$ cat config.mk
export PLATFORM = ihp-sg13g2
export DESIGN_NAME = msfsm_transition_scheduler
export DESIGN_NICKNAME = d
export VERILOG_FILES = /design/src/rtl/msfsm_transition_scheduler.sv
export SDC_FILE = /design/constraint.sdc
export NUM_CORES = 1
export LEC_CHECK = 0
export BUFFER_PORTS_ARGS = -buffer_cell sg13g2_buf_4
export CORE_ASPECT_RATIO = 1.1
export CORE_MARGIN = 24
export CORE_UTILIZATION = 59
export CTS_BUF_LIST = sg13g2_buf_2 sg13g2_buf_4 sg13g2_buf_8
export CTS_CLUSTER_SIZE = 4
export DETAILED_ROUTE_END_ITERATION = 8
export PLACE_DENSITY = 0.95
export SETUP_SLACK_MARGIN = 0.3
export SYNTH_ARGS = -nofsm -noshare
export SYNTH_HDL_FRONTEND = slang
export SYNTH_SLANG_ARGS = --single-unit
$ cat constraint.sdc
create_clock -name i_clk -period 2 [get_ports i_clk]
set_input_delay 0.1 -clock i_clk [delete_from_list [all_inputs] [get_ports i_clk]]
set_output_delay 0.1 -clock i_clk [all_outputs]
set_load 0.01 [all_outputs]
$ cat src/rtl/msfsm_transition_scheduler.sv
// Round-robin firing scheduler for Petri-net-derived Mealy FSMs: one fire pulse per 3-cycle slot.
// Optional stall/deadlock detector enabled by defining MSFSM_SCHED_STALL_DET_EN.
module msfsm_transition_scheduler #(
   parameter int unsigned NT        = 8,
   parameter int unsigned STALL_LIM = 255
) (
   input  logic                  i_clk,
   input  logic                  i_reset,
   input  logic [NT-1:0]         i_t_req,
   input  logic [NT-1:0]         i_t_en,
   input  logic                  i_pause,
   output logic [NT-1:0]         o_t_fire,
   output logic                  o_busy,
   output logic [$clog2(NT)-1:0] o_last_grant,
   output logic [15:0]           o_fire_cnt,
   output logic                  o_deadlock
);

   localparam int unsigned IW = $clog2(NT);

   typedef enum logic [1:0] {StIdle, StFire, StSettle} state_t;

   state_t          r_state;
   logic [NT-1:0]   r_fire;
   logic            r_busy;
   logic [IW-1:0]   r_ptr;
   logic [IW-1:0]   r_gidx;
   logic [IW-1:0]   r_last;
   logic [15:0]     r_cnt;

   logic [NT-1:0]   w_elig;
   logic            w_found;
   logic [IW-1:0]   w_gidx;
   logic [IW:0]     w_pos;
   logic [IW-1:0]   w_ptr_nxt;

   assign w_elig = i_t_req & i_t_en;

   // First eligible index at or above r_ptr, wrapping NT-1 -> 0.
   always_comb begin
      w_found = 1'b0;
      w_gidx  = '0;
      w_pos   = '0;
      for (int unsigned k = 0; k < NT; k++) begin
         w_pos = {1'b0, r_ptr} + (IW+1)'(k);
         if (w_pos >= (IW+1)'(NT)) begin
            w_pos = w_pos - (IW+1)'(NT);
         end
         if (!w_found && w_elig[w_pos[IW-1:0]]) begin
            w_found = 1'b1;
            w_gidx  = w_pos[IW-1:0];
         end
      end
   end

   assign w_ptr_nxt = (r_gidx == IW'(NT-1)) ? '0 : r_gidx + IW'(1);

   always_ff @(posedge i_clk or negedge i_reset) begin
      if (!i_reset) begin
         r_state <= StIdle;
         r_fire  <= '0;
         r_busy  <= 1'b0;
         r_ptr   <= '0;
         r_gidx  <= '0;
         r_last  <= '0;
         r_cnt   <= '0;
      end else begin
         unique case (r_state)
            StIdle: begin
               if (w_found && !i_pause) begin
                  r_state <= StFire;
                  r_fire  <= NT'(1) << w_gidx;
                  r_gidx  <= w_gidx;
                  r_busy  <= 1'b1;
               end
            end
            StFire: begin
               r_state <= StSettle;
               r_fire  <= '0;
               r_ptr   <= w_ptr_nxt;
               r_last  <= r_gidx;
               r_cnt   <= r_cnt + 16'd1;
            end
            StSettle: begin
               // Gives FSM place outputs a cycle to reflect the firing before t_en is re-sampled.
               r_state <= StIdle;
               r_busy  <= 1'b0;
            end
            default: begin
               r_state <= StIdle;
               r_fire  <= '0;
               r_busy  <= 1'b0;
            end
         endcase
      end
   end

   assign o_t_fire     = r_fire;
   assign o_busy       = r_busy;
   assign o_last_grant = r_last;
   assign o_fire_cnt   = r_cnt;

`ifdef MSFSM_SCHED_STALL_DET_EN
   localparam logic [15:0] StallLim = 16'(STALL_LIM);

   logic [15:0] r_stall_cnt;
   logic [15:0] w_stall_nxt;
   logic        r_deadlock;

   always_comb begin
      w_stall_nxt = r_stall_cnt;
      if ((w_elig != '0) || (i_t_req == '0)) begin
         w_stall_nxt = '0;
      end else if (!i_pause && (r_state == StIdle) && (r_stall_cnt < StallLim)) begin
         w_stall_nxt = r_stall_cnt + 16'd1;
      end
   end

   always_ff @(posedge i_clk or negedge i_reset) begin
      if (!i_reset) begin
         r_stall_cnt <= '0;
         r_deadlock  <= 1'b0;
      end else begin
         r_stall_cnt <= w_stall_nxt;
         r_deadlock  <= (w_stall_nxt == StallLim);
      end
   end

   assign o_deadlock = r_deadlock;
`else
   assign o_deadlock = 1'b0;
`endif

endmodule

==> results.ini, run 1 <==
[pwr]
clock_power_share_pct = 8.8
cellPowerDensity_nw_per_um2 = 636
power_w = 0.00386
sequentialPowerShare_pct = 36.8
power_switching_share_pct = 36.4
static-leakage-power_nw = 162
share_comb_of_total_power_pct = 54.4
cellInternalPower_w = 0.00245
power.switching_w = 0.00140
vdd_ir_drop_max_uv = 6870

[grt]
via_count_of_the_first_global_routing_pass = 2737
grt_start_max_net_pins = 9
grt_first_pass_wirelength_um = 18400
grt_antenna_before_repair = 0
grt_usage_pct = 8.70
total_global_routing_overflow = 0

[timing]
fin_worst_skew_ns = 0.00834
rsz0062_at_grt = true
worst_slew_margin_rel_pct = 88.7
maxClockFrequency_mhz = 513
report.final.setup_viol = 0
min_period_ns = 1.95
min_period_over_period_pct = 97.4
final_max_slew_viols = 0
number_of_max_fanout_violations_in_the_final_report = 0
fin_setup_tns_ns = 0
tightest_slew_ns = 0.284
timing_hold_violations_final = 0

[route]
drcViolationCount = 0
post_drt_wl_per_cell_um = 31.0
detailedRoute.firstPassIterationCount = 5
drt_wl_total_um = 12900
drt_iter0_drc = 438
post_drt_via_cell_ratio = 7.44
remaining_antenna_violation_count_after_routing = 0
via_count = 3103

[critical_path]
cp-start-kind = flip-flop
crit-reg2reg-capture = o_t_fire[6]
crit_required_ns = 2.08
crit_path_end_kind = flip-flop
worst-setup-path-type = flip-flop to flip-flop
r2r.worst_path.cells = 11
worst-endpoint-arrival_ns = 2.03
timing.critical_path.slowest_cell_delay_ns = 0.28
worst_path_max_delay_cell = sg13g2_a221oi_1
timing.critical_path.max_delay_family = compound AO/OA/AOI/OAI gates
crit_buf_inv = 2
path_cells = buf_1 > and2_1 > a22oi_1 > mux2_1 > a221oi_1 > buf_1 > nand3_1 > o21ai_1 > a22oi_1 > and2_2 > o21ai_1
r2r_setup_slack_ns = 0.05
worstPathMaxFanout = 5
worst_r2r_startpoint = r_ptr[0]

[floorplanning]
dieHeight_um = 142
die-area_um2 = 18900
initial_utilization_pct = 61.0
placementRows = 24
top_level_ports = 48
tap-cell-count = 0
die_w_um = 133
core_region_area_um2 = 7710

[synthesis]
netlist.area_leader.share_pct = 37.5
ys_ff_latch = 36
syn_area_per_cell_um2 = 16.2
synth.yosys.warnings = 1
synth-seq-area-share_pct = 37.5
post-synth-top-count-cell = sg13g2_dfrbpq_1
synth_top_flop_cell = sg13g2_dfrbpq_1
number_of_library_cell_types_mapped_by_synthesis = 36
syn_inst = 290
synthTopCellsByArea = sg13g2_dfrbpq_1, sg13g2_o21ai_1, sg13g2_mux4_1, sg13g2_and2_1, sg13g2_nand3_1
netlist_area_um2 = 4700
ys_top_cells_by_count = sg13g2_dfrbpq_1, sg13g2_nand2_1, sg13g2_o21ai_1
library_cell_occupying_the_most_area_in_the_post_synthesis_netlist = sg13g2_dfrbpq_1
synthesis.nets = 309

[cells_and_area]
area_overhead_vs_synth_pct = 28.9
final_cells = 417
num_antenna_cells = 0
fin_nets = 434
drive_gt1_share_pct = 24.2
layout.core_utilization_pct = 78.6
design_area_um2 = 6060

[clock_tree]
clock_latency_ns = 0.23
clk_root_buffer_cell = sg13g2_buf_4
numCtsBuffers = 9
clk_path_buf_depth = 2
clk_transition_reported_paths_ns = 0.04
cts.sink_count = 36
cts_max_level = 3
tritoncts = built

[placement]
finalWeightedCongestion = 0.497
placed_area_um2 = 5340
dp.cells = 349
place_hpwl_um = 8130
number_of_port_buffers = 46

[flow_run]
cap_viol_max_count = 0

[run_status]
outcome = finished, final reports clean

[worst_hold_path]
hold_path_class = input port to async pin

==> worst reg2reg max path: cells and delay by family (launching register included) <==
kind | cells | stage delay, ns
mux | 1 | 0.17
buf+inv | 2 | 0.30
compound gates | 5 | 0.75
simple gates | 3 | 0.36
flops | 1 | 0.23
==> metal layers <==
metal	vias up	track usage [%]	wire (um)
Metal1	1347	-	-
Metal2	1411	24.1	6140
Metal3	328	11.3	4820
Metal4	17	1.12	1900
Metal5	-	0	68
==> layout make-up <==
cell class / count / area [um^2]
multi-input combinational: 234 / 2720
sequential: 36 / 1780
fill: 263 / 1650
timing repair buffer: 126 / 1360
clock buffer: 9 / 131
inverter: 7 / 45.4
clock inverter: 4 / 21.8
tie: 1 / 7.26
==> flip-flops by register name, summed over array words and instances, names as in the netlist <==
name and flops:
o_busy 1, o_fire_cnt 16, r_gidx 3, o_last_grant 3, o_t_fire 8, r_state 2, r_ptr 3
==> power groups by stage <==
stage | Sequential (W) | Clock (W) | Combinational [W]
final | 0.00142 | 0.000338 | 0.00210
after CTS | 0.00140 | 0.000331 | 0.00185
after floorplan | 0.00139 | 0 | 0.00128
after global placement | 0.00139 | 0 | 0.00165
after global routing | 0.00143 | 0.000374 | 0.00224
after detailed placement | 0.00140 | 0 | 0.00169
==> logic make-up (layout without fill, tap and decap cells) <==
logic type | after synthesis | count (layout) | share of synthesized area (%)
compound gates | 69 | 69 | 15.7
simple gates | 132 | 132 | 27.3
flops | 36 | 36 | 37.5
xor+xnor | 18 | 18 | 5.56
other cells | 1 | 1 | 0.154
mux | 15 | 15 | 8.33
buf+inv | 19 | 146 | 5.44
==> through the flow <==
step | hold WS (ns) | setup WS, ns
3_3_place_gp | 0.272 | 0.0980
6_report | 0.0843 | 0.0521
5_1_grt | 0.0666 | -0.0323
2_1_floorplan | 0.197 | 0.387
4_1_cts | 0.0825 | 0.221
3_5_place_dp | 0.282 | 0.0478
==> layout by cell type (no fill, tap or decap), drive strengths merged <==
cell / n
buf: 135
dfrbpq: 36
nand2: 27
o21ai: 26
and2: 24
nand3: 22
a22oi: 13
inv: 11
nor2: 11
a21o: 10
a221oi: 10
xnor2: 10
and3: 10
a21oi: 10
nand3b: 9
mux2: 9
and4: 9
xor2: 8
nand2b: 7
mux4: 6
nor2b: 4
nand4: 3
or2: 3
or3: 1
or4: 1
nor3: 1
tielo: 1
==> what timing repair did <==
item                                    CTS  global route
cloned                                    0             0
resized for setup                        19            17
hold buffers                              0             0
pin swaps                                26            23
endpoints found under the setup margin   13            15
setup buffers                            36            19
==> worst max-delay path by stage <==
| stage | startpoint | to | cells past startpoint |
|---|---|---|---|
| global route | r_ptr[0] | o_t_fire[6] | 11 |
| CTS | r_ptr[0] | o_t_fire[6] | 11 |
| floorplan | r_ptr[0] | o_t_fire[1] | 11 |
| global placement | r_ptr[0] | o_t_fire[1] | 10 |
| detailed placement | r_ptr[0] | o_t_fire[1] | 10 |
| finish | r_ptr[0] | o_t_fire[6] | 11 |
No activity file was read; power rests on OpenSTA's default activity.
==> inputs of run 2 (changes only) <==
--- a/config.mk
+++ b/config.mk
@@ -6,9 +6,11 @@
 export NUM_CORES = 1
 export LEC_CHECK = 0
 export BUFFER_PORTS_ARGS = -buffer_cell sg13g2_buf_4
+export CELL_PAD_IN_SITES_DETAIL_PLACEMENT = 1
+export CELL_PAD_IN_SITES_GLOBAL_PLACEMENT = 1
 export CORE_ASPECT_RATIO = 1.1
 export CORE_MARGIN = 24
-export CORE_UTILIZATION = 59
+export CORE_UTILIZATION = 47
 export CTS_BUF_LIST = sg13g2_buf_2 sg13g2_buf_4 sg13g2_buf_8
 export CTS_CLUSTER_SIZE = 4
 export DETAILED_ROUTE_END_ITERATION = 8
==> run 2 against run 1 <==
Against the previous run: the run now ends with setup timing unresolved; die area rose by 16%; total power grew 6.7%; flip-flop and latch count unchanged; cell area grew 1.1%; largest cell class unchanged; non-clock buffer count up 8.
==> results.ini, run 2 (same netlist as run 1, synthesis figures left out) <==
[pwr]
power.switching_w = 0.00163
clock_power_share_pct = 8.9
cellInternalPower_w = 0.00248
power_switching_share_pct = 39.7
static-leakage-power_nw = 213
vdd_ir_drop_max_uv = 5480
sequentialPowerShare_pct = 34.8
power_w = 0.00411
cellPowerDensity_nw_per_um2 = 671
share_comb_of_total_power_pct = 56.3

[grt]
grt_usage_pct = 9.35
total_global_routing_overflow = 0
grt_first_pass_wirelength_um = 22400
grt-busiest-layer = Metal2
grt_antenna_before_repair = 0
grtUsagemetal2_pct = 26.2
via_count_of_the_first_global_routing_pass = 2901
global_route.usage.metal4_pct = 0.743
grt_start_max_net_pins = 9
grt.metal3_usage_pct = 11.9

[floorplanning]
placementRows = 27
top_level_ports = 48
initial_utilization_pct = 48.5
dieHeight_um = 153
die-area_um2 = 21900
die_w_um = 143
tap-cell-count = 0
core_region_area_um2 = 9700

[critical_path]
path_common_cell = sg13g2_o21ai_1
r2r_setup_slack_ns = -0.08
r2r.worst_path.cells = 13
crit_required_ns = 2.10
crit_path_end_kind = flip-flop
crit-reg2reg-capture = o_t_fire[3]
worst-endpoint-arrival_ns = 2.18
cp-start-kind = flip-flop
path_cells = buf_8 > nand3_1 > buf_4 > buf_2 > and3_1 > o21ai_1 > a221oi_1 > buf_1 > nand3_1 > o21ai_1 > o21ai_1 > and2_2 > o21ai_1
worst_r2r_startpoint = r_ptr[0]
worst-setup-path-type = flip-flop to flip-flop
worst_path_max_delay_cell = sg13g2_a221oi_1
worstPathMaxFanout = 8
timing.critical_path.slowest_cell_delay_ns = 0.31

[clock_tree]
clk_root_buffer_cell = sg13g2_buf_4
numCtsBuffers = 9
cts_max_level = 3
tritoncts = built
clk_path_buf_depth = 2
cts.sink_count = 36
clock_latency_ns = 0.23
clk_transition_reported_paths_ns = 0.05

[run_status]
outcome = complete, but fails checks
failed_checks = setup timing

[placement]
finalWeightedCongestion = 0.510
number_of_port_buffers = 46
place_hpwl_um = 9480

[route]
remaining_antenna_violation_count_after_routing = 0
drt_wl_total_um = 16900
post_drt_via_cell_ratio = 7.79
post_drt_wl_per_cell_um = 39.7
detailedRoute.firstPassIterationCount = 5
drt_iter0_drc = 387
via_count = 3309
drcViolationCount = 0

[cells_and_area]
flip_flop_count_of_the_largest_register_after_layout = 16
area_overhead_vs_synth_pct = 30.3
most_common_cell_after_layout_fill_and_taps_aside = sg13g2_buf_1
layout_common_cells = sg13g2_buf_1, sg13g2_buf_4, sg13g2_dfrbpq_1, sg13g2_o21ai_1, sg13g2_nand2_1
drive_gt1_share_pct = 24.5
fin_nets = 442
num_antenna_cells = 0

[timing]
tightest_slew_ns = 0.350
fin_setup_tns_ns = -0.472
min_period_ns = 2.08
timing_hold_violations_final = 0
number_of_max_fanout_violations_in_the_final_report = 0
min_period_over_period_pct = 104
maxClockFrequency_mhz = 481
final_max_slew_viols = 0
worst_slew_margin_rel_pct = 86.0
postLayoutSetupSlackWorst_ns = -0.0783
report.final.setup_viol = 10
rsz0062_at_grt = true
fin_worst_skew_ns = 0.0120

[worst_hold_path]
hold_path_class = input port to async pin

[flow_run]
cap_viol_max_count = 0

==> run 2: changes by cell type in the layout (fill, tap and decap cells not counted), sizes merged <==
cell,previous run,this run
buf,135,143
==> run 2: how the worst max path moves through the flow <==
stage | start | end | depth (start not counted)
finish | r_ptr[0] | o_t_fire[3] | 13
global route | r_ptr[0] | o_t_fire[2] | 13
CTS | r_ptr[0] | o_t_fire[1] | 10
detailed placement | r_ptr[0] | o_t_fire[4] | 10
global placement | r_ptr[0] | o_t_fire[3] | 10
floorplan | r_ptr[0] | o_t_fire[1] | 11
==> run 2: routing by layer <==
metal	vias to the layer above	routed length, um
Metal5	-	1
Metal4	2	2080
Metal3	309	6220
Metal2	1632	8570
Metal1	1366	-
==> run 2: area by class of cell <==
class	count	area, um^2
clock buffers	9	131
multi-input cells	234	2720
tie cells	1	7.26
flip-flops and latches	36	1770
inverters	7	47.2
repair buffers	134	1430
fillers	666	3570
clock inverters	4	21.8
==> run 2: power groups by stage <==
stage | sequential (W) | clock (W) | combinational, W
CTS | 0.00141 | 0.000343 | 0.00190
floorplan | 0.00139 | 0 | 0.00128
global route | 0.00145 | 0.000402 | 0.00244
detailed placement | 0.00141 | 0 | 0.00178
finish | 0.00143 | 0.000367 | 0.00232
global placement | 0.00140 | 0 | 0.00172
==> run 2: critical path: cells and delay by family, from the launching register on <==
| family | cells | cell delay (ns) |
|---|---|---|
| compound gates | 5 | 0.81 |
| flops | 1 | 0.22 |
| buf+inv | 4 | 0.43 |
| simple gates | 4 | 0.46 |
==> run 2: through the flow <==
step / instances / setup WS (ns) / utilization [%] / hold WS (ns) / cell area [um^2]
3_3_place_gp: 351 / 0.118 / 55.6 / 0.274 / 5390
4_1_cts: 393 / 0.212 / 59.9 / 0.0586 / 5810
6_report: 425 / -0.0783 / 63.2 / 0.0546 / 6130
2_1_floorplan: 290 / 0.387 / - / 0.197 / 4700
5_1_grt: 425 / -0.219 / 63.2 / 0.0385 / 6130
3_5_place_dp: 351 / 0.0495 / 55.6 / 0.282 / 5390
==> run 2: repair_timing <==
action                                  CTS  global route
endpoints found under the setup margin   14            17
resized for setup                        11            17
setup buffers                            29            32
pin swaps                                25            25
hold buffers                              0             0
==> inputs of run 3 (changes only) <==
--- a/config.mk
+++ b/config.mk
@@ -14,7 +14,9 @@
 export CTS_BUF_LIST = sg13g2_buf_2 sg13g2_buf_4 sg13g2_buf_8
 export CTS_CLUSTER_SIZE = 4
 export DETAILED_ROUTE_END_ITERATION = 8
+export GPL_TIMING_DRIVEN = 0
 export PLACE_DENSITY = 0.95
+export RECOVER_POWER = 50
 export SETUP_SLACK_MARGIN = 0.3
 export SYNTH_ARGS = -nofsm -noshare
 export SYNTH_HDL_FRONTEND = slang
==> run 3 against run 2 <==
Against the previous run: the flow still finishes with violations (setup timing); highest routed layer unchanged; die area unchanged; critical endpoint is now r_gidx[1]; utilization increased by 2.9 points; largest cell class unchanged; via count increased by 4.4%; sequential power about the same; hold slack improved by 0.12 ns; cell area increased by 4.6%; sequential share of layout area decreased by 1.2 points; clock power increased by 3%; first-iteration DRC count increased by 33%.
==> results.ini, run 3 (same netlist as run 1, synthesis figures left out) <==
[run_status]
outcome = complete, but fails checks
failed_checks = setup timing

[grt]
grt_first_pass_wirelength_um = 23300
total_global_routing_overflow = 0
grt_antenna_before_repair = 0
via_count_of_the_first_global_routing_pass = 3022
grt_usage_pct = 9.62
grt_start_max_net_pins = 9

[critical_path]
r2r_setup_slack_ns = -0.32
cp-start-kind = flip-flop
timing.critical_path.slowest_cell_delay_ns = 0.35
crit_buf_inv = 6
worst-endpoint-arrival_ns = 2.43
worstSetupStartpoint = r_ptr[0]
worstPathMaxFanout = 8
crit-reg2reg-capture = r_gidx[1]
crit_path_end_kind = flip-flop
worst-setup-path-type = flip-flop to flip-flop
path_cells = buf_16 > buf_16 > buf_16 > nor2_2 > a22oi_1 > mux2_1 > a221oi_1 > buf_1 > buf_1 > nand3_1 > o21ai_1 > a22oi_1 > and2_2 > buf_4 > a21oi_2
worst_path_max_delay_cell = sg13g2_a221oi_1
worstSetupPathDepth = 15
worst_setup_path_endpoint = r_gidx[1]
path_common_cell = sg13g2_buf_16
worst_r2r_startpoint = r_ptr[0]
crit_required_ns = 2.11
timing.critical_path.max_delay_family = compound AO/OA/AOI/OAI gates
r2r.worst_path.cells = 15

[clock_tree]
clk_root_buffer_cell = sg13g2_buf_4
cts_max_level = 3
numCtsBuffers = 9
tritoncts = built
hold_buffers = 0
clk_transition_reported_paths_ns = 0.05
cts.sink_count = 36
clock_latency_ns = 0.23
clk_path_buf_depth = 2

[floorplanning]
die-area_um2 = 21900
die_w_um = 143
initial_utilization_pct = 48.5
tap-cell-count = 0
placementRows = 27
top_level_ports = 48
dieHeight_um = 153
core_region_area_um2 = 9700

[route]
drt_wl_total_um = 18300
remaining_antenna_violation_count_after_routing = 0
drcViolationCount = 0
via_count = 3456
post_drt_via_cell_ratio = 8.00
detailedRoute.firstPassIterationCount = 4
drt_iter0_drc = 513
post_drt_wl_per_cell_um = 42.4

[timing]
tightest_slew_ns = 0.371
report.final.setup_viol = 11
fin_worst_skew_ns = 0.0145
timing_hold_violations_final = 0
number_of_max_fanout_violations_in_the_final_report = 0
rsz0062_at_grt = true
min_period_ns = 2.32
worst_slew_margin_rel_pct = 85.2
final_max_slew_viols = 0
min_period_over_period_pct = 116
fin_hold_ws_ns = 0.174
postLayoutSetupSlackWorst_ns = -0.324
maxClockFrequency_mhz = 430

[cells_and_area]
flip_flop_count_of_the_largest_register_after_layout = 16
layout_common_cells = sg13g2_buf_1, sg13g2_buf_4, sg13g2_dfrbpq_1, sg13g2_o21ai_1, sg13g2_nand2_1
most_common_cell_after_layout_fill_and_taps_aside = sg13g2_buf_1
fin_nets = 449
design_area_um2 = 6410
drive_gt1_share_pct = 24.3
area_overhead_vs_synth_pct = 36.3
num_antenna_cells = 0

[pwr]
cellPowerDensity_nw_per_um2 = 707
static-leakage-power_nw = 205
power_w = 0.00453
vdd_ir_drop_max_uv = 7940

[worst_hold_path]
hold_path_class = input port to flip-flop

[placement]
place_hpwl_um = 9150
placed_area_um2 = 5490
finalWeightedCongestion = 0.495
pre_cts_ws_ns = -0.296
number_of_port_buffers = 46

[flow_run]
cap_viol_max_count = 0

[run 3: cell types whose count changed in the layout (fill, tap and decap cells not counted), moves of 4 or more]
| cell | previous run | this run |
|---|---|---|
| sg13g2_buf_1 | 65 | 73 |
| sg13g2_buf_2 | 14 | 6 |
| sg13g2_buf_8 | 4 | 10 |
| sg13g2_buf_4 | 60 | 55 |
| sg13g2_buf_16 | 0 | 4 |
[run 3: cell type report]
| cell class | count | area (um^2) |
|---|---|---|
| buffer | 12 | 236 |
| clock buffer | 9 | 131 |
| clock inverter | 4 | 21.8 |
| fill | 649 | 3290 |
| inverter | 7 | 59.9 |
| multi-input combinational | 234 | 2720 |
| sequential | 36 | 1770 |
| tie | 1 | 7.26 |
| timing repair buffer | 129 | 1460 |
[run 3: metrics by stage]
stage          std cells  setup TNS, ns  util [%]
6_report             432          -2.71      66.1
5_1_grt              432          -3.13      66.1
4_1_cts              399              0      63.0
3_5_place_dp         352          -2.50      56.6
3_3_place_gp         336              0      55.4
2_1_floorplan        290              0         -
[run 3: worst register-to-register path, delay by kind of cell, from the launching register on]
kind            cells  stage delay (ns)
compound gates      5             0.89
buf+inv             6             0.54
simple gates        3             0.34
flops               1             0.21
mux                 1             0.20
[run 3: how the worst min path moves through the flow]
stage | startpoint | to | slack, ns | cells past startpoint
5_1_grt | i_pause | o_busy | 0.16 | 3
2_1_floorplan | i_reset | o_busy | 0.20 | 0
4_1_cts | i_pause | o_busy | 0.14 | 3
3_3_place_gp | o_fire_cnt[15] | o_fire_cnt[15] | 0.27 | 1
6_report | i_pause | o_busy | 0.17 | 3
3_5_place_dp | o_fire_cnt[15] | o_fire_cnt[15] | 0.28 | 1
[run 3: power by group]
group | internal (W) | switching [W]
logic | 0.00130 | 0.00145
registers | 0.00128 | 0.000128
clock network | 0.000172 | 0.000205
total | 0.00275 | 0.00178
[run 3: repair_timing]
| action | in CTS | in global routing |
|---|---|---|
| hold endpoints to repair | 0 | 0 |
| setup buffers | 34 | 33 |
| setup endpoints to repair | 18 | 16 |
| resized for setup | 42 | 16 |
| pin swaps | 23 | 14 |
[run 3: routing by layer]
metal | routed length, um | vias to the layer above | GRT usage [%]
Metal1 | - | 1380 | -
Metal2 | 8870 | 1712 | 26.4
Metal3 | 6770 | 351 | 12.8
Metal4 | 2600 | 13 | 0.764
Metal5 | 87 | - | 0
